--- src/rtl/riscv_hazard_ctrl_if.sv ---
// Hazard controller bundle: ID/EX/MEM/WB hazard inputs and the
// stall/flush/redirect/forwarding controls returned to the pipeline.
interface riscv_hazard_ctrl_if #(
    parameter int XLEN = 32,
    parameter int RA_W = 5
);
    logic [RA_W-1:0] id_rs1;
    logic [RA_W-1:0] id_rs2;
    logic            id_rs1_used;
    logic            id_rs2_used;
    logic [RA_W-1:0] ex_rd;
    logic [RA_W-1:0] mem_rd;
    logic [RA_W-1:0] wb_rd;
    logic            ex_we;
    logic            mem_we;
    logic            wb_we;
    logic            ex_memread;
    logic            imem_busywait;
    logic            dmem_busywait;
    logic            branch_taken;
    logic [XLEN-1:0] branch_target;

    logic            pc_stall;
    logic            pc_redirect;
    logic [XLEN-1:0] pc_redirect_target;
    logic            if_id_stall;
    logic            if_id_flush;
    logic            id_ex_stall;
    logic            id_ex_flush;
    logic            ex_mem_stall;
    logic            mem_wb_stall;
    logic [1:0]      fwd_a_sel;
    logic [1:0]      fwd_b_sel;

    // Pipeline side: supplies hazard info, consumes controls.
    modport master (
        output id_rs1, id_rs2, id_rs1_used, id_rs2_used,
        output ex_rd, mem_rd, wb_rd, ex_we, mem_we, wb_we,
        output ex_memread, imem_busywait, dmem_busywait,
        output branch_taken, branch_target,
        input  pc_stall, pc_redirect, pc_redirect_target,
        input  if_id_stall, if_id_flush, id_ex_stall, id_ex_flush,
        input  ex_mem_stall, mem_wb_stall, fwd_a_sel, fwd_b_sel
    );

    // Hazard controller side.
    modport slave (
        input  id_rs1, id_rs2, id_rs1_used, id_rs2_used,
        input  ex_rd, mem_rd, wb_rd, ex_we, mem_we, wb_we,
        input  ex_memread, imem_busywait, dmem_busywait,
        input  branch_taken, branch_target,
        output pc_stall, pc_redirect, pc_redirect_target,
        output if_id_stall, if_id_flush, id_ex_stall, id_ex_flush,
        output ex_mem_stall, mem_wb_stall, fwd_a_sel, fwd_b_sel
    );
endinterface

--- src/rtl/riscv_hazard_ctrl.sv ---
// Central stall/flush/redirect/forwarding controller, 5-stage RV32.
// Optional macro FWD_EN: enables EX/MEM and MEM/WB operand forwarding.
module riscv_hazard_ctrl #(
    parameter int XLEN       = 32,
    parameter int RA_W       = 5,
    parameter int LU_BUBBLES = 1
) (
    input  logic                  CLK,
    input  logic                  RESET,
    riscv_hazard_ctrl_if.slave    hz
);

    typedef enum logic [1:0] {
        RUN        = 2'd0,
        LU_STALL   = 2'd1,
        REDIR_PEND = 2'd2
    } state_e;

    localparam logic [2:0] LU_INIT  = 3'(LU_BUBBLES - 1);
    localparam bit         LU_MULTI = (LU_BUBBLES > 1);

`ifdef FWD_EN
    localparam bit FWD_ON = 1'b1;
`else
    localparam bit FWD_ON = 1'b0;
`endif

    state_e          state_q, state_d;
    logic [2:0]      lu_cnt_q, lu_cnt_d;
    logic [XLEN-1:0] target_q, target_d;

    logic a_ex, a_mem, a_wb;
    logic b_ex, b_mem, b_wb;
    logic hazard;
    logic [1:0] fwd_a, fwd_b;

    logic            pc_stall, pc_redirect;
    logic [XLEN-1:0] redir_tgt;
    logic            if_id_stall, if_id_flush;
    logic            id_ex_stall, id_ex_flush;
    logic            ex_mem_stall, mem_wb_stall;

    // A source matches a stage only if it is read, written, and not x0.
    function automatic logic hit(
        input logic            used,
        input logic [RA_W-1:0] rs,
        input logic [RA_W-1:0] rd,
        input logic            we
    );
        return used && we && (rd != '0) && (rs == rd);
    endfunction

    // Per-source/per-stage RAW match terms.
    always_comb begin
        a_ex  = hit(hz.id_rs1_used, hz.id_rs1, hz.ex_rd,  hz.ex_we);
        a_mem = hit(hz.id_rs1_used, hz.id_rs1, hz.mem_rd, hz.mem_we);
        a_wb  = hit(hz.id_rs1_used, hz.id_rs1, hz.wb_rd,  hz.wb_we);
        b_ex  = hit(hz.id_rs2_used, hz.id_rs2, hz.ex_rd,  hz.ex_we);
        b_mem = hit(hz.id_rs2_used, hz.id_rs2, hz.mem_rd, hz.mem_we);
        b_wb  = hit(hz.id_rs2_used, hz.id_rs2, hz.wb_rd,  hz.wb_we);
    end

`ifdef FWD_EN
    // Forward youngest producer first; only a load in EX must interlock.
    always_comb begin
        fwd_a  = a_ex ? 2'b01 : (a_mem ? 2'b10 : 2'b00);
        fwd_b  = b_ex ? 2'b01 : (b_mem ? 2'b10 : 2'b00);
        hazard = hz.ex_memread && (a_ex || b_ex);
    end
`else
    // No bypass and no write-through: any in-flight producer interlocks.
    always_comb begin
        fwd_a  = 2'b00;
        fwd_b  = 2'b00;
        hazard = a_ex || a_mem || a_wb || b_ex || b_mem || b_wb;
    end
`endif

    // Next-state and control outputs; dmem wait freezes everything.
    always_comb begin
        state_d      = state_q;
        lu_cnt_d     = lu_cnt_q;
        target_d     = target_q;
        pc_stall     = 1'b0;
        pc_redirect  = 1'b0;
        redir_tgt    = '0;
        if_id_stall  = 1'b0;
        if_id_flush  = 1'b0;
        id_ex_stall  = 1'b0;
        id_ex_flush  = 1'b0;
        ex_mem_stall = 1'b0;
        mem_wb_stall = 1'b0;
        if (!RESET) begin
            state_d  = RUN;
            lu_cnt_d = '0;
            target_d = '0;
        end else if (hz.dmem_busywait) begin
            pc_stall     = 1'b1;
            if_id_stall  = 1'b1;
            id_ex_stall  = 1'b1;
            ex_mem_stall = 1'b1;
            mem_wb_stall = 1'b1;
        end else if (hz.branch_taken) begin
            if_id_flush = 1'b1;
            id_ex_flush = 1'b1;
            lu_cnt_d    = '0;
            if (hz.imem_busywait) begin
                pc_stall = 1'b1;
                target_d = hz.branch_target;
                state_d  = REDIR_PEND;
            end else begin
                pc_redirect = 1'b1;
                redir_tgt   = hz.branch_target;
                state_d     = RUN;
            end
        end else begin
            unique case (state_q)
                REDIR_PEND: begin
                    if (hz.imem_busywait) begin
                        pc_stall    = 1'b1;
                        if_id_flush = 1'b1;
                    end else begin
                        pc_redirect = 1'b1;
                        redir_tgt   = target_q;
                        state_d     = RUN;
                    end
                end
                LU_STALL: begin
                    pc_stall    = 1'b1;
                    if_id_stall = 1'b1;
                    id_ex_flush = 1'b1;
                    lu_cnt_d    = lu_cnt_q - 3'd1;
                    if (lu_cnt_q <= 3'd1) begin
                        state_d  = RUN;
                        lu_cnt_d = '0;
                    end
                end
                default: begin
                    if (hazard) begin
                        pc_stall    = 1'b1;
                        if_id_stall = 1'b1;
                        id_ex_flush = 1'b1;
                        if (FWD_ON && LU_MULTI) begin
                            lu_cnt_d = LU_INIT;
                            state_d  = LU_STALL;
                        end
                    end else if (hz.imem_busywait) begin
                        pc_stall    = 1'b1;
                        if_id_flush = 1'b1;
                    end
                end
            endcase
        end
    end

    // State, bubble counter and pending redirect target.
    always_ff @(posedge CLK or negedge RESET) begin
        if (!RESET) begin
            state_q  <= RUN;
            lu_cnt_q <= '0;
            target_q <= '0;
        end else begin
            state_q  <= state_d;
            lu_cnt_q <= lu_cnt_d;
            target_q <= target_d;
        end
    end

    // Drive the bundle; every control reads 0 while reset is held.
    always_comb begin
        hz.pc_stall           = pc_stall;
        hz.pc_redirect        = pc_redirect;
        hz.pc_redirect_target = redir_tgt;
        hz.if_id_stall        = if_id_stall;
        hz.if_id_flush        = if_id_flush;
        hz.id_ex_stall        = id_ex_stall;
        hz.id_ex_flush        = id_ex_flush;
        hz.ex_mem_stall       = ex_mem_stall;
        hz.mem_wb_stall       = mem_wb_stall;
        hz.fwd_a_sel          = RESET ? fwd_a : 2'b00;
        hz.fwd_b_sel          = RESET ? fwd_b : 2'b00;
    end

endmodule
--- src/flat_wrapper.sv ---
// flat-port wrapper written by rule: the top's interface ports become plain ports
module riscv_hazard_ctrl_flat 
#(
    parameter int XLEN       = 32,
    parameter int RA_W       = 5,
    parameter int LU_BUBBLES = 1
)
  (CLK, RESET, hz_id_rs1, hz_id_rs2, hz_id_rs1_used, hz_id_rs2_used, hz_ex_rd, hz_mem_rd, hz_wb_rd, hz_ex_we, hz_mem_we, hz_wb_we, hz_ex_memread, hz_imem_busywait, hz_dmem_busywait, hz_branch_taken, hz_branch_target, hz_pc_stall, hz_pc_redirect, hz_pc_redirect_target, hz_if_id_stall, hz_if_id_flush, hz_id_ex_stall, hz_id_ex_flush, hz_ex_mem_stall, hz_mem_wb_stall, hz_fwd_a_sel, hz_fwd_b_sel);
  riscv_hazard_ctrl_if #(.XLEN(XLEN), .RA_W(RA_W)) hz_i ();
  input  logic CLK;
  input  logic RESET;
  input wire logic [$bits(hz_i.id_rs1)-1:0] hz_id_rs1;
  input wire logic [$bits(hz_i.id_rs2)-1:0] hz_id_rs2;
  input wire logic [$bits(hz_i.id_rs1_used)-1:0] hz_id_rs1_used;
  input wire logic [$bits(hz_i.id_rs2_used)-1:0] hz_id_rs2_used;
  input wire logic [$bits(hz_i.ex_rd)-1:0] hz_ex_rd;
  input wire logic [$bits(hz_i.mem_rd)-1:0] hz_mem_rd;
  input wire logic [$bits(hz_i.wb_rd)-1:0] hz_wb_rd;
  input wire logic [$bits(hz_i.ex_we)-1:0] hz_ex_we;
  input wire logic [$bits(hz_i.mem_we)-1:0] hz_mem_we;
  input wire logic [$bits(hz_i.wb_we)-1:0] hz_wb_we;
  input wire logic [$bits(hz_i.ex_memread)-1:0] hz_ex_memread;
  input wire logic [$bits(hz_i.imem_busywait)-1:0] hz_imem_busywait;
  input wire logic [$bits(hz_i.dmem_busywait)-1:0] hz_dmem_busywait;
  input wire logic [$bits(hz_i.branch_taken)-1:0] hz_branch_taken;
  input wire logic [$bits(hz_i.branch_target)-1:0] hz_branch_target;
  output wire logic [$bits(hz_i.pc_stall)-1:0] hz_pc_stall;
  output wire logic [$bits(hz_i.pc_redirect)-1:0] hz_pc_redirect;
  output wire logic [$bits(hz_i.pc_redirect_target)-1:0] hz_pc_redirect_target;
  output wire logic [$bits(hz_i.if_id_stall)-1:0] hz_if_id_stall;
  output wire logic [$bits(hz_i.if_id_flush)-1:0] hz_if_id_flush;
  output wire logic [$bits(hz_i.id_ex_stall)-1:0] hz_id_ex_stall;
  output wire logic [$bits(hz_i.id_ex_flush)-1:0] hz_id_ex_flush;
  output wire logic [$bits(hz_i.ex_mem_stall)-1:0] hz_ex_mem_stall;
  output wire logic [$bits(hz_i.mem_wb_stall)-1:0] hz_mem_wb_stall;
  output wire logic [$bits(hz_i.fwd_a_sel)-1:0] hz_fwd_a_sel;
  output wire logic [$bits(hz_i.fwd_b_sel)-1:0] hz_fwd_b_sel;
  assign hz_i.id_rs1 = hz_id_rs1;
  assign hz_i.id_rs2 = hz_id_rs2;
  assign hz_i.id_rs1_used = hz_id_rs1_used;
  assign hz_i.id_rs2_used = hz_id_rs2_used;
  assign hz_i.ex_rd = hz_ex_rd;
  assign hz_i.mem_rd = hz_mem_rd;
  assign hz_i.wb_rd = hz_wb_rd;
  assign hz_i.ex_we = hz_ex_we;
  assign hz_i.mem_we = hz_mem_we;
  assign hz_i.wb_we = hz_wb_we;
  assign hz_i.ex_memread = hz_ex_memread;
  assign hz_i.imem_busywait = hz_imem_busywait;
  assign hz_i.dmem_busywait = hz_dmem_busywait;
  assign hz_i.branch_taken = hz_branch_taken;
  assign hz_i.branch_target = hz_branch_target;
  assign hz_pc_stall = hz_i.pc_stall;
  assign hz_pc_redirect = hz_i.pc_redirect;
  assign hz_pc_redirect_target = hz_i.pc_redirect_target;
  assign hz_if_id_stall = hz_i.if_id_stall;
  assign hz_if_id_flush = hz_i.if_id_flush;
  assign hz_id_ex_stall = hz_i.id_ex_stall;
  assign hz_id_ex_flush = hz_i.id_ex_flush;
  assign hz_ex_mem_stall = hz_i.ex_mem_stall;
  assign hz_mem_wb_stall = hz_i.mem_wb_stall;
  assign hz_fwd_a_sel = hz_i.fwd_a_sel;
  assign hz_fwd_b_sel = hz_i.fwd_b_sel;
  riscv_hazard_ctrl #(.XLEN(XLEN), .RA_W(RA_W), .LU_BUBBLES(LU_BUBBLES)) u_core (.CLK(CLK), .RESET(RESET), .hz(hz_i));
endmodule
--- config.mk ---
export PLATFORM = asap7
export DESIGN_NAME = riscv_hazard_ctrl_flat
export DESIGN_NICKNAME = d
export VERILOG_FILES = /design/src/rtl/riscv_hazard_ctrl_if.sv /design/src/rtl/riscv_hazard_ctrl.sv /design/src/flat_wrapper.sv
export SDC_FILE = /design/constraint.sdc
export NUM_CORES = 1
export LEC_CHECK = 0
export ABC_AREA = 1
export BUFFER_PORTS_ARGS = -buffer_cell BUFx2_ASAP7_75t_R
export CORE_MARGIN = 1.5
export CORE_UTILIZATION = 30
export CORNER = BC
export CTS_CLUSTER_SIZE = 20
export DETAILED_ROUTE_END_ITERATION = 8
export PLACE_DENSITY = 0.57
export SKIP_LAST_GASP = 1
export SLEW_MARGIN = 0
export SYNTH_ARGS = -nofsm -noshare
export SYNTH_HDL_FRONTEND = slang
export SYNTH_SLANG_ARGS = --single-unit
--- constraint.sdc ---
# times in ps, capacitances in fF
create_clock -name CLK -period 206 [get_ports CLK]
set_clock_uncertainty 20 [all_clocks]
set_input_delay 10.3 -clock CLK [delete_from_list [all_inputs] [get_ports CLK]]
set_output_delay 10.3 -clock CLK [all_outputs]
set_load 5 [all_outputs]
==> results of run 1 <==
==> metal layers <==
| metal | up-vias | wire length, um | GRT usage, % |
|---|---|---|---|
| M7 | - | 0 | 0 |
| M6 | 0 | 0 | 0 |
| M5 | 0 | 46 | 1.86 |
| M4 | 52 | 151 | 2.80 |
| M3 | 275 | 527 | 12.3 |
| M2 | 2064 | 403 | 13.7 |
| M1 | 1555 | - | - |
==> area by class of cell <==
class                           instances  area (um2)
Tap cell                               84        2.45
Clock buffer                            8        1.05
Multi-Input combinational cell        208        24.1
Timing Repair Buffer                  236        18.2
Sequential cell                        33        12.5
Tie cell                               37        1.62
Inverter                               49        2.22
Fill cell                             699        69.5
==> worst max-delay path, delay by kind of cell, from the launching register on <==
kind	cells	cell delay, ps
buffers and inverters	2	39
AOI/OAI and AO/OA	1	24
and+or+nand+nor	2	34
DFF	1	50
==> cells in the mapped netlist (all sizes together) <==
master	count
AO32	65
INV	49
AND2	37
DFFASRHQN	33
BUF	27
NAND2	24
XNOR2	22
NOR2	20
AOI21	7
OAI21	7
NAND3	6
XOR2	5
AO21	4
AND3	3
AOI22	2
NOR3	2
OR2	2
OA21	1
OR4	1
TIEHI	1
TIELO	1
==> flip-flops by register name (all words and copies together) (netlist names) <==
signal / cells
u_core.state_q: 1
u_core.target_q: 32
==> kinds of logic (layout without fill, tap and decap cells) <==
kind of cell,Yosys count,after routing,synth area share [%]
XOR/XNOR,27,27,11.0
buffers and inverters,76,293,10.3
AO/OA/AOI/OAI,86,86,24.4
other,2,37,0.214
flip-flops,33,33,30.6
AND/OR/NAND/NOR,95,95,23.4
==> how the worst max path moves through the flow <==
stage / end / slack [ps]
floorplan: hz_pc_redirect_target[23] / 37
global placement: hz_pc_redirect_target[2] / 19
detailed placement: hz_pc_redirect_target[2] / 19
CTS: hz_pc_redirect_target[2] / -11
global route: hz_pc_redirect_target[18] / -19
finish: hz_pc_redirect_target[13] / -13
==> power by group through the flow <==
| stage | Sequential, mW | Combinational (mW) | Clock, mW |
|---|---|---|---|
| after floorplan | 0.171 | 0.155 | 0 |
| after global routing | 0.168 | 0.289 | 0.219 |
| after CTS | 0.168 | 0.271 | 0.212 |
| final | 0.168 | 0.277 | 0.209 |
| after detailed placement | 0.172 | 0.225 | 0 |
| after global placement | 0.172 | 0.224 | 0 |
==> timing repair <==
action                                 4_1_cts  5_1_grt
endpoints found under the hold margin       66        7
resized for setup                            3       23
setup endpoints to repair                   32       32
hold buffers                               108        7
cloned                                       0        2
pin swaps                                    0        9
setup buffers                                1        1
==> per-stage QoR <==
stage / utilization, % / setup WS (ps)
6_report: 47.2 / -13.1
5_1_grt: 47.2 / -19.0
3_3_place_gp: 39.3 / 19.5
2_1_floorplan: - / 37.3
3_5_place_dp: 39.3 / 18.9
4_1_cts: 46.1 / -11.1
==> parameters.txt, run 1 <==
Parameter                              Value

STA
  Total negative slack for setup checks ... -325 ps
  Setup repair after global routing missed its margin ... yes
  Hold violation total from the final report ... 0
  Remaining max-slew budget at the tightest pin ... 67.8%
  Final worst path period share ... 106%
  Worst hold slack ... 0.0587 ps
  Post-route minimum period ... 219 ps
  Number of endpoints failing setup at the final stage ... 32
  Actual transition at the worst max-transition pin ... between 100 and 150 ps
  Final worst slack ... -13.1 ps
  Pins Over Slew Limit ... 0
  Maximum clock frequency ... around 4600 MHz

Power and ir drop
  Portion of total power attributed to the clock network ... 32.0%
  Power share of the sequential group ... 25.6%
  Maximum VDD drop ... 0.00343 V
  Pwr per Cell Area ... 10500 nW/um2
  Leakage power figure ... 35.4 nW
  Reported net switching power ... 0.227 mW
  Comb pwr share ... 42.3%
  Final Power ... roughly 0.65 mW
  Switching share of power ... 34.7%
  Internal power consumption ... ~0.43 mW

Place
  Quantity of I/O buffers inserted on ports ... between 100 and 150
  Cells after DPL ... 528
  Area after detailed placement ... between 50 and 60 um2
  Detailed-placement wirelength estimate ... 835 um
  Placer's final routability congestion estimate ... between 0.5 and 0.6

Yosys
  Mean area per synthesized cell ... ~0.13 um2
  Top cells by area, synth ... DFFASRHQNx1_ASAP7_75t_R 31%, AO32x1_ASAP7_75t_R 19%, AND2x2_ASAP7_75t_R 7.9%, XNOR2x1_ASAP7_75t_R 5.1%, INVx1_ASAP7_75t_R 4.9%
  Post-synthesis sequential element count ... 33
  Area leader, netlist ... DFFASRHQNx1_ASAP7_75t_R
  Synth top area share ... 30.6%
  Area of the mapped netlist ... approximately 41 um2
  Post-synthesis cell type count ... 28
  Synthesis warning total ... 1
  Number of cells produced by synthesis ... 319
  Sequential share of the synthesized area ... 30.6%

Drt
  Residual DRC count ... 0
  Count of nets left with antenna violations after detail routing ... 0
  Iter 0 DRT Violations ... 91
  Avg Vias per Cell ... 6.02
  Final wirelength ... 1.13 mm
  Average routed wire per standard cell ... 1.72 um
  Via total after detailed routing ... 3946
  Detailed-routing iteration count for the pre-antenna-repair pass ... 3

Layout
  Share of layout cells above drive strength 1 ... a little over half
  Number of standard cells in the final layout excluding fillers ... 655
  Most frequent cells in the layout ... 216 x BUFx2_ASAP7_75t_R, 65 x AO32x1_ASAP7_75t_R, 46 x INVx1_ASAP7_75t_R
  # nets final ... 638
  Leading cell type in the layout, fill and taps excluded ... BUFx2_ASAP7_75t_R
  Area overhead of the layout relative to synthesis ... 52.2%
  Number of inserted diodes ... 0
  Final design area excluding fillers ... between 60 and 70 um2

Outcome
  Outcome ... finished, violations left
  Failing checks ... negative setup slack

Worst setup path
  List of cells traversed by the critical path ... NOR2x2 > BUFx6f > AO32x1 > AND2x2 > BUFx2
  Slowest stage delay, CP ... 50 ps
  Register-to-Register Setup Slack ... approximately 33 ps
  Startpoint of the most critical register-to-register path ... u_core.state_q[1]
  Terminus of the critical flop-to-flop path ... u_core.state_q[1]
  Launching instance or port of the critical path ... u_core.state_q[1]
  Highest fanout seen on the critical path ... 12
  Worst Path Required ... 176 ps
  Arrival time reported for the critical path endpoint ... 189 ps
  Cell with the biggest individual delay on the critical path ... DFFASRHQNx1_ASAP7_75t_R
  R2R depth ... 6
  Worst Setup End Kind ... output pin
  Worst Setup Path Type ... reg2out
  Critical path startpoint category ... flip-flop

GRT
  Largest net degree at the start of global routing ... 37
  Wire length of the first global-routing pass ... 1.79 mm
  Vias in the first global route ... 3817
  Overall overflow remaining after global route ... 0
  Overall routing resource usage ... 6.28%

CTS
  Insertion delay to the later sink of the worst-skew pair ... ~40 ps
  Total CTS buffers ... 5
  Bufs on Longest Clock Path ... 2
  Post-CTS clock slew at the launch and capture registers of the worst setup and hold paths ... 16 ps
  H-Tree Depth ... 2
  Clock net sink count ... 33
  Root cell of the clock tree ... BUFx4_ASAP7_75t_R
  TritonCTS clock tree ... built

Run
  Max-cap violations ... 0

Die
  Total I/O pin count ... 112
  Die height ... 14.7 um
  Die ar. ... 215 um2
  Die extent in x ... 14.7 um
  Initial standard-cell utilization of the core ... 31.0%
  Row count ... 42
  CORE AREA ... 132 um2

Hold path
  Launch instance of the worst min-delay path ... hz_branch_target[24]
  Worst min-delay path endpoint ... u_core.target_q[24]
  Worst hold path type ... in2reg
  Hold Path Stages ... 5
Note: power is estimated with default switching activity, not from simulation.
==> run 2, diff against run 1 <==
--- a/config.mk
+++ b/config.mk
@@ -7,12 +7,14 @@
 export LEC_CHECK = 0
 export ABC_AREA = 1
 export BUFFER_PORTS_ARGS = -buffer_cell BUFx2_ASAP7_75t_R
+export CAP_MARGIN = 30
 export CORE_MARGIN = 1.5
 export CORE_UTILIZATION = 30
 export CORNER = BC
 export CTS_CLUSTER_SIZE = 20
 export DETAILED_ROUTE_END_ITERATION = 8
 export PLACE_DENSITY = 0.57
+export SKIP_CTS_REPAIR_TIMING = 1
 export SKIP_LAST_GASP = 1
 export SLEW_MARGIN = 0
 export SYNTH_ARGS = -nofsm -noshare
==> run 2 against run 1 <==
  * The run ends with negative hold slack, negative setup slack unresolved
  * Cell count down 1.5%
  * Die area is the same
  * Via count fell by 0.33%
  * Cell area fell by 2.2%
  * Non-clock buffer count shrank 10
  * Sequential power about the same
  * Critical endpoint is now hz_pc_redirect_target[0]
==> parameters.txt, run 2 (synthesized netlist as in run 1, its figures left out) <==
Parameter                              Value

Power and ir drop
  Maximum VDD drop ... 0.00340 V (-0.68%)
  Pwr per Cell Area ... 10700 nW/um2 (+1.2%)
  Leakage power figure ... 33.8 nW (-4.5%)

STA
  Worst hold slack ... -0.443 ps (-0.501 ps)
  Maximum clock frequency ... 4520 MHz (-0.87%)
  Final worst slack ... -15.0 ps (-1.92 ps)
  Final worst path period share ... 107% (+0.93 points)
  Setup repair after global routing missed its margin ... yes
  Remaining max-slew budget at the tightest pin ... 67.5% (-0.36 points)
  Actual transition at the worst max-transition pin ... 104 ps (+1.16 ps)
  Post-route minimum period ... 221 ps (+1.92 ps)
  Pins Over Slew Limit ... 0 (unchanged)
  Number of endpoints failing setup at the final stage ... 32 (unchanged)
  Hold violation total from the final report ... 3 (+3)

Drt
  Avg Vias per Cell ... 6.10 (+1.2%)
  Iter 0 DRT Violations ... 74 (-19%)
  Average routed wire per standard cell ... 1.73 um (+0.29%)
  Via total after detailed routing ... 3933 (-0.33%)
  Count of nets left with antenna violations after detail routing ... 0 (unchanged)
  Detailed-routing iteration count for the pre-antenna-repair pass ... 2 (-1)
  Final wirelength ... 1.12 mm (-1.2%)
  Residual DRC count ... 0 (unchanged)

Die
  Total I/O pin count ... 112 (unchanged)
  Die extent in x ... 14.7 um (unchanged)
  Row count ... 42 (unchanged)
  CORE AREA ... 132 um2 (unchanged)
  Initial standard-cell utilization of the core ... 31.0% (unchanged)
  Die ar. ... 215 um2 (unchanged)
  Die height ... 14.7 um (unchanged)

Worst setup path
  Sum of buffers and inverters on the critical path ... 2 (unchanged)
  Worst Path Required ... 176 ps (about the same)
  Highest fanout seen on the critical path ... 24 (+12)
  Worst Setup End Kind ... output pin
  Worst Setup Path Type ... reg2out
  Worst path top cell family by delay ... flip-flops
  Arrival time reported for the critical path endpoint ... 191 ps (+2 ps)
  List of cells traversed by the critical path ... NOR2x1 > BUFx6f > AO32x1 > AND2x2 > BUFx2
  Slowest stage delay, CP ... 45 ps (-5 ps)
  Cell with the biggest individual delay on the critical path ... DFFASRHQNx1_ASAP7_75t_R
  Critical path startpoint category ... flip-flop

GRT
  Largest net degree at the start of global routing ... 37 (unchanged)
  Overall overflow remaining after global route ... 0 (unchanged)
  Wire length of the first global-routing pass ... 1.63 mm (-8.7%)
  Vias in the first global route ... 3271 (-14%)
  Overall routing resource usage ... 5.82% (-0.46 points)

Layout
  Most frequent cells in the layout ... 215 x BUFx2_ASAP7_75t_R, 65 x AO32x1_ASAP7_75t_R, 46 x INVx1_ASAP7_75t_R
  Share of layout cells above drive strength 1 ... 53.8% (-0.98 points)
  Area overhead of the layout relative to synthesis ... 48.8%
  FILL cells ... 693 (-0.86%)
  Flip-flop count of the largest register after layout ... 32 (unchanged)
  Most flop-heavy register ... u_core.target_q
  # nets final ... 628 (-1.6%)
  Largest registers ... u_core.target_q: 32 flops, u_core.state_q: 1 flops
  Final design area excluding fillers ... 60.8 um2 (-2.2%)
  Util after Layout ... 46.1% (-1.1 points)
  Number of inserted diodes ... 0 (unchanged)
  Leading cell type in the layout, fill and taps excluded ... BUFx2_ASAP7_75t_R

Run
  Max-cap violations ... 0 (unchanged)

CTS
  Clock net sink count ... 33 (unchanged)
  Total CTS buffers ... 5 (unchanged)
  Root cell of the clock tree ... BUFx4_ASAP7_75t_R
  TritonCTS clock tree ... built
  Insertion delay to the later sink of the worst-skew pair ... 40 ps (about the same)
  H-Tree Depth ... 2 (unchanged)
  Post-CTS clock slew at the launch and capture registers of the worst setup and hold paths ... 15 ps (about the same)
  Bufs on Longest Clock Path ... 2 (unchanged)

Place
  Post-place setup slack ... 18.9 ps (unchanged)
  Quantity of I/O buffers inserted on ports ... 106 (unchanged)
  Area after detailed placement ... 51.7 um2 (unchanged)
  Placer's final routability congestion estimate ... 0.549 (unchanged)
  Detailed-placement wirelength estimate ... 835 um (unchanged)

Outcome
  Outcome ... finished, violations left
  Failing checks ... negative hold slack, negative setup slack

Hold path
  Worst hold path type ... in2reg
[run 2: changes by cell type in the layout (fill, tap and decap cells not counted)]
cell / change
BUFx2_ASAP7_75t_R: -1
NOR2x1_ASAP7_75t_R: +1
BUFx6f_ASAP7_75t_R: -8
BUFx3_ASAP7_75t_R: -1
NOR2x2_ASAP7_75t_R: -1
[run 2: cell type report]
cell class	instances	area, um2	share of cell area, %
timing repair buffer	226	16.9	27.8
clock buffer	8	1.05	1.73
tie	37	1.62	2.66
multi-input combinational	208	24.0	39.5
tap	84	2.45	4.03
inverter	49	2.22	3.65
sequential	33	12.5	20.6
[run 2: worst paths after layout]
path                                 startpoint                        to  slack, ps  depth (start not counted)
hold / removal             hz_branch_target[26]       u_core.target_q[26]       -0.4                          5
setup reg to reg              u_core.state_q[1]         u_core.state_q[1]         39                          6
min in group asynchronous                 RESET       u_core.target_q[18]          7                          6
hold reg to reg              u_core.target_q[0]        u_core.target_q[0]         38                          3
max in group asynchronous                 RESET        u_core.target_q[1]        132                          6
setup / recovery              u_core.state_q[1]  hz_pc_redirect_target[0]        -15                          5
[run 2: per-layer routing]
layer  vias up  track usage [%]  routed length, um
M6           0                0                  0
M4          52             2.37                138
M2        2073             13.2                412
M1        1535                -                  -
M3         273             11.0                517
M5           0             1.86                 47
M7           -                0                  0
[run 2: power by group]
| part | switching, mW | internal [mW] | leakage [nW] |
|---|---|---|---|
| Clock | 0.0798 | 0.129 | 0.881 |
| Sequential | 0.00375 | 0.164 | 3.40 |
| Combinational | 0.141 | 0.130 | 29.5 |
[run 2: per-stage QoR]
| step | std cells | power (mW) | setup TNS [ps] |
|---|---|---|---|
| final | 645 | 0.648 | -346 |
| after floorplan | 354 | 0.327 | 0 |
| after CTS | 536 | 0.606 | -704 |
| after detailed placement | 528 | 0.397 | 0 |
| after global placement | 528 | 0.396 | 0 |
| after global routing | 645 | 0.669 | -489 |
[run 2: worst min-delay path, stage by stage]
cell,delay (ps)
BUFx2_ASAP7_75t_R,10
BUFx2_ASAP7_75t_R,12
BUFx2_ASAP7_75t_R,12
AO32x1_ASAP7_75t_R,15
BUFx2_ASAP7_75t_R,13
==> run 3, diff against run 2 <==
--- a/config.mk
+++ b/config.mk
@@ -5,15 +5,15 @@
 export SDC_FILE = /design/constraint.sdc
 export NUM_CORES = 1
 export LEC_CHECK = 0
-export ABC_AREA = 1
 export BUFFER_PORTS_ARGS = -buffer_cell BUFx2_ASAP7_75t_R
 export CAP_MARGIN = 30
 export CORE_MARGIN = 1.5
 export CORE_UTILIZATION = 30
 export CORNER = BC
+export CTS_BUF_LIST = BUFx8_ASAP7_75t_R BUFx16f_ASAP7_75t_R
 export CTS_CLUSTER_SIZE = 20
 export DETAILED_ROUTE_END_ITERATION = 8
-export PLACE_DENSITY = 0.57
+export PLACE_DENSITY = 0.58
 export SKIP_CTS_REPAIR_TIMING = 1
 export SKIP_LAST_GASP = 1
 export SLEW_MARGIN = 0
==> run 3 against run 2 <==
  * The run ends with negative setup slack unresolved
  * Sequential share of layout area grew 1.6 points
  * Sequential power shrank 7%
  * Worst hold slack gained 1.8 ps
  * Clock-buffer cell count shrank 2
  * Register-to-register slack gained 9.7 ps
  * Total power shrank 8.0%
  * Cell area shrank 7.2%
  * Combinational power shrank 16%
  * Highest routed layer unchanged
==> parameters.txt, run 3 <==
Parameter                              Value

Outcome
  Outcome ... finished, violations left
  Failing checks ... negative setup slack

GRT
  Overall routing resource usage ... 6.06% (+0.24 points)
  Overall overflow remaining after global route ... 0 (unchanged)
  Vias in the first global route ... 2956 (-9.6%)
  Largest net degree at the start of global routing ... 70 (+89%)
  Wire length of the first global-routing pass ... 1.54 mm (-5.3%)

Worst setup path
  Highest fanout seen on the critical path ... 11 (-54%)
  List of cells traversed by the critical path ... INVx1 > AND3x4 > BUFx6f > AO32x1 > AND2x2 > BUFx3
  R2R depth ... 6 (unchanged)
  Critical path startpoint category ... flip-flop
  Slowest stage delay, CP ... 43 ps (-3 ps)
  Cell with the biggest individual delay on the critical path ... DFFASRHQNx1_ASAP7_75t_R
  Worst Setup Path Type ... reg2out
  Worst Setup End Kind ... output pin
  Arrival time reported for the critical path endpoint ... 185 ps (-6 ps)
  Worst Path Required ... 176 ps (about the same)

STA
  Actual transition at the worst max-transition pin ... 99.3 ps (-4.77 ps)
  Final worst slack ... -9.03 ps (+6.02 ps)
  Setup repair after global routing missed its margin ... yes
  Post-route minimum period ... 215 ps (-6.02 ps)
  Final worst path period share ... 104% (-2.9 points)
  Hold violation total from the final report ... 0 (-3)
  Worst hold slack ... 1.31 ps (+1.76 ps)
  Pins Over Slew Limit ... 0 (unchanged)
  Number of endpoints failing setup at the final stage ... 32 (unchanged)
  Maximum clock frequency ... 4650 MHz (+2.8%)
  Remaining max-slew budget at the tightest pin ... 69.0% (+1.5 points)

Layout
  FILL cells ... 609 (-12%)
  Number of inserted diodes ... 0 (unchanged)
  Number of standard cells in the final layout excluding fillers ... 588 (-8.8%)
  Flip-flop count of the largest register after layout ... 32 (unchanged)
  # nets final ... 578 (-8.0%)
  Leading cell type in the layout, fill and taps excluded ... BUFx2_ASAP7_75t_R
  Area overhead of the layout relative to synthesis ... 59.2%
  Most frequent cells in the layout ... 175 x BUFx2_ASAP7_75t_R, 64 x AO32x1_ASAP7_75t_R, 41 x INVx1_ASAP7_75t_R, 41 x BUFx3_ASAP7_75t_R, 36 x AND2x2_ASAP7_75t_R
  Most flop-heavy register ... u_core.target_q
  Largest registers ... u_core.target_q: 32 flops, u_core.state_q: 1 flops
  Share of layout cells above drive strength 1 ... 60.6% (+6.8 points)

Yosys
  Share of synthesized flip-flops with an asynchronous set or reset ... 100% (unchanged)
  Top cells by area, synth ... DFFASRHQNx1_ASAP7_75t_R 35%, AO32x1_ASAP7_75t_R 21%, XNOR2x2_ASAP7_75t_R 11%, AND2x2_ASAP7_75t_R 8.9%, BUFx2_ASAP7_75t_R 6.0%
  Area leader, netlist ... DFFASRHQNx1_ASAP7_75t_R
  Synth top area share ... 35.3% (+4.7 points)
  Flip-flop cell with the highest count after synthesis ... DFFASRHQNx1_ASAP7_75t_R
  Number of cells produced by synthesis ... 269 (-16%)
  Mean area per synthesized cell ... 0.132 um2 (+2.9%)
  Post-synthesis cell type count ... 24 (-14%)
  Area of the mapped netlist ... 35.4 um2 (-13%)
  Most common cell in the netlist ... AO32x1_ASAP7_75t_R
  Synth top cells by count ... 64 x AO32x1_ASAP7_75t_R, 40 x INVx1_ASAP7_75t_R, 36 x AND2x2_ASAP7_75t_R, 33 x DFFASRHQNx1_ASAP7_75t_R, 29 x BUFx2_ASAP7_75t_R
  Synthesis warning total ... 1 (unchanged)
  Post-synthesis sequential element count ... 33 (unchanged)
  Sequential share of the synthesized area ... 35.3% (+4.7 points)

CTS
  Root cell of the clock tree ... BUFx8_ASAP7_75t_R
  Clock net sink count ... 33 (unchanged)
  Bufs on Longest Clock Path ... 2 (unchanged)
  Post-CTS clock slew at the launch and capture registers of the worst setup and hold paths ... 10 ps (-5 ps)
  Total CTS buffers ... 5 (unchanged)
  Insertion delay to the later sink of the worst-skew pair ... 35 ps (-5 ps)
  H-Tree Depth ... 2 (unchanged)
  TritonCTS clock tree ... built

Die
  CORE AREA ... 114 um2 (-14%)
  Die extent in x ... 13.9 um (-5.5%)
  Initial standard-cell utilization of the core ... 31.1% (+0.13 points)
  Total I/O pin count ... 112 (unchanged)
  Die height ... 13.9 um (-5.5%)
  Die ar. ... 192 um2 (-11%)
  Row count ... 39 (-7.1%)

Power and ir drop
  Final Power ... 0.596 mW (-8.0%)
  Pwr per Cell Area ... 10600 nW/um2 (-0.81%)
  Leakage power figure ... 33.6 nW (-0.66%)
  Maximum VDD drop ... 0.00616 V (+81%)

Drt
  Detailed-routing iteration count for the pre-antenna-repair pass ... 3 (+1)
  Final wirelength ... 1.09 mm (-2.2%)
  Residual DRC count ... 0 (unchanged)
  Average routed wire per standard cell ... 1.86 um (+7.3%)
  Count of nets left with antenna violations after detail routing ... 0 (unchanged)
  Avg Vias per Cell ... 6.38 (+4.6%)
  Iter 0 DRT Violations ... 50 (-32%)
  Via total after detailed routing ... 3752 (-4.6%)

Run
  Max-cap violations ... 0 (unchanged)

Place
  Placer's final routability congestion estimate ... 0.527 (-4.0%)
  Cells after DPL ... 474 (-10%)
  Quantity of I/O buffers inserted on ports ... 106 (unchanged)
  Detailed-placement wirelength estimate ... 752 um (-9.9%)

Hold path
  Worst hold path type ... in2reg
  Hold Path Stages ... 5 (unchanged)
-- run 3: cell types whose count changed in the layout (fill, tap and decap cells not counted), sizes merged, moves of 3 or more --
cell   previous run  this run
NAND2            24         4
NOR2             20         0
INV              49        41
AND4              0         6
AOI21             7         1
NAND3             6         0
OAI21             7         1
OA211             0         4
XNOR2            22        26
XOR2              5         1
OA21              1         4
OR5               0         3
-- run 3: worst max-delay path, delay by kind of cell (launching register included) --
kind	cells	cell delay, ps
and+or+nand+nor	2	40
AOI/OAI and AO/OA	1	19
DFF	1	43
buffers and inverters	3	45
-- run 3: per-stage QoR --
stage          setup TNS [ps]  setup slack, ps  instance area (um2)  utilization (%)
4_1_cts                  -758            -29.6                 47.4             41.6
3_5_place_dp           -0.592           -0.592                 46.3             40.7
3_3_place_gp           -0.338           -0.338                 46.3             40.7
5_1_grt                  -421            -14.7                 56.4             49.6
6_report                 -238            -9.03                 56.4             49.6
2_1_floorplan               0             27.6                 36.9                -
-- run 3: worst paths after layout --
kind                                     from                        end  slack (ps)
min in group asynchronous               RESET         u_core.target_q[3]           6
min reg2reg                u_core.target_q[8]         u_core.target_q[8]          40
max                         u_core.state_q[1]  hz_pc_redirect_target[27]          -9
min                          hz_dmem_busywait          u_core.state_q[1]           1
max reg2reg                 u_core.state_q[1]          u_core.state_q[1]          48
max in group asynchronous               RESET          u_core.state_q[1]         117
-- run 3: final cells by class --
class                           count  area [um2]  share of cell area, %
Tap cell                           78        2.27                   4.03
Multi-Input combinational cell    165        19.1                   33.8
Inverter                           40        1.75                   3.10
Sequential cell                    33        12.5                   22.2
Clock inverter                      1      0.0437                 0.0776
Tie cell                           37        1.62                   2.87
Timing Repair Buffer              228        18.1                   32.0
Clock buffer                        6        1.05                   1.86
-- run 3: metal layers --
layer	vias up	wire, um	track usage, %
M7	-	0	0
M6	0	0	0
M5	0	47	1.98
M4	56	143	3.48
M3	312	502	11.0
M2	1957	397	13.4
M1	1427	-	-
-- run 3: cells by family after synthesis --
kind of cell	after synthesis	synth area share, %
xor gates and xnor gates	27	12.3
buffers and inverters	69	10.9
AOI/OAI and AO/OA	80	26.4
other	2	0.247
DFF	33	35.3
and+or+nand+nor	58	14.8
-- run 3: report_power, final --
group,total [mW],switching (mW),internal [mW]
Sequential,0.156,0.00262,0.153
Clock,0.213,0.0807,0.132
Combinational,0.227,0.103,0.123
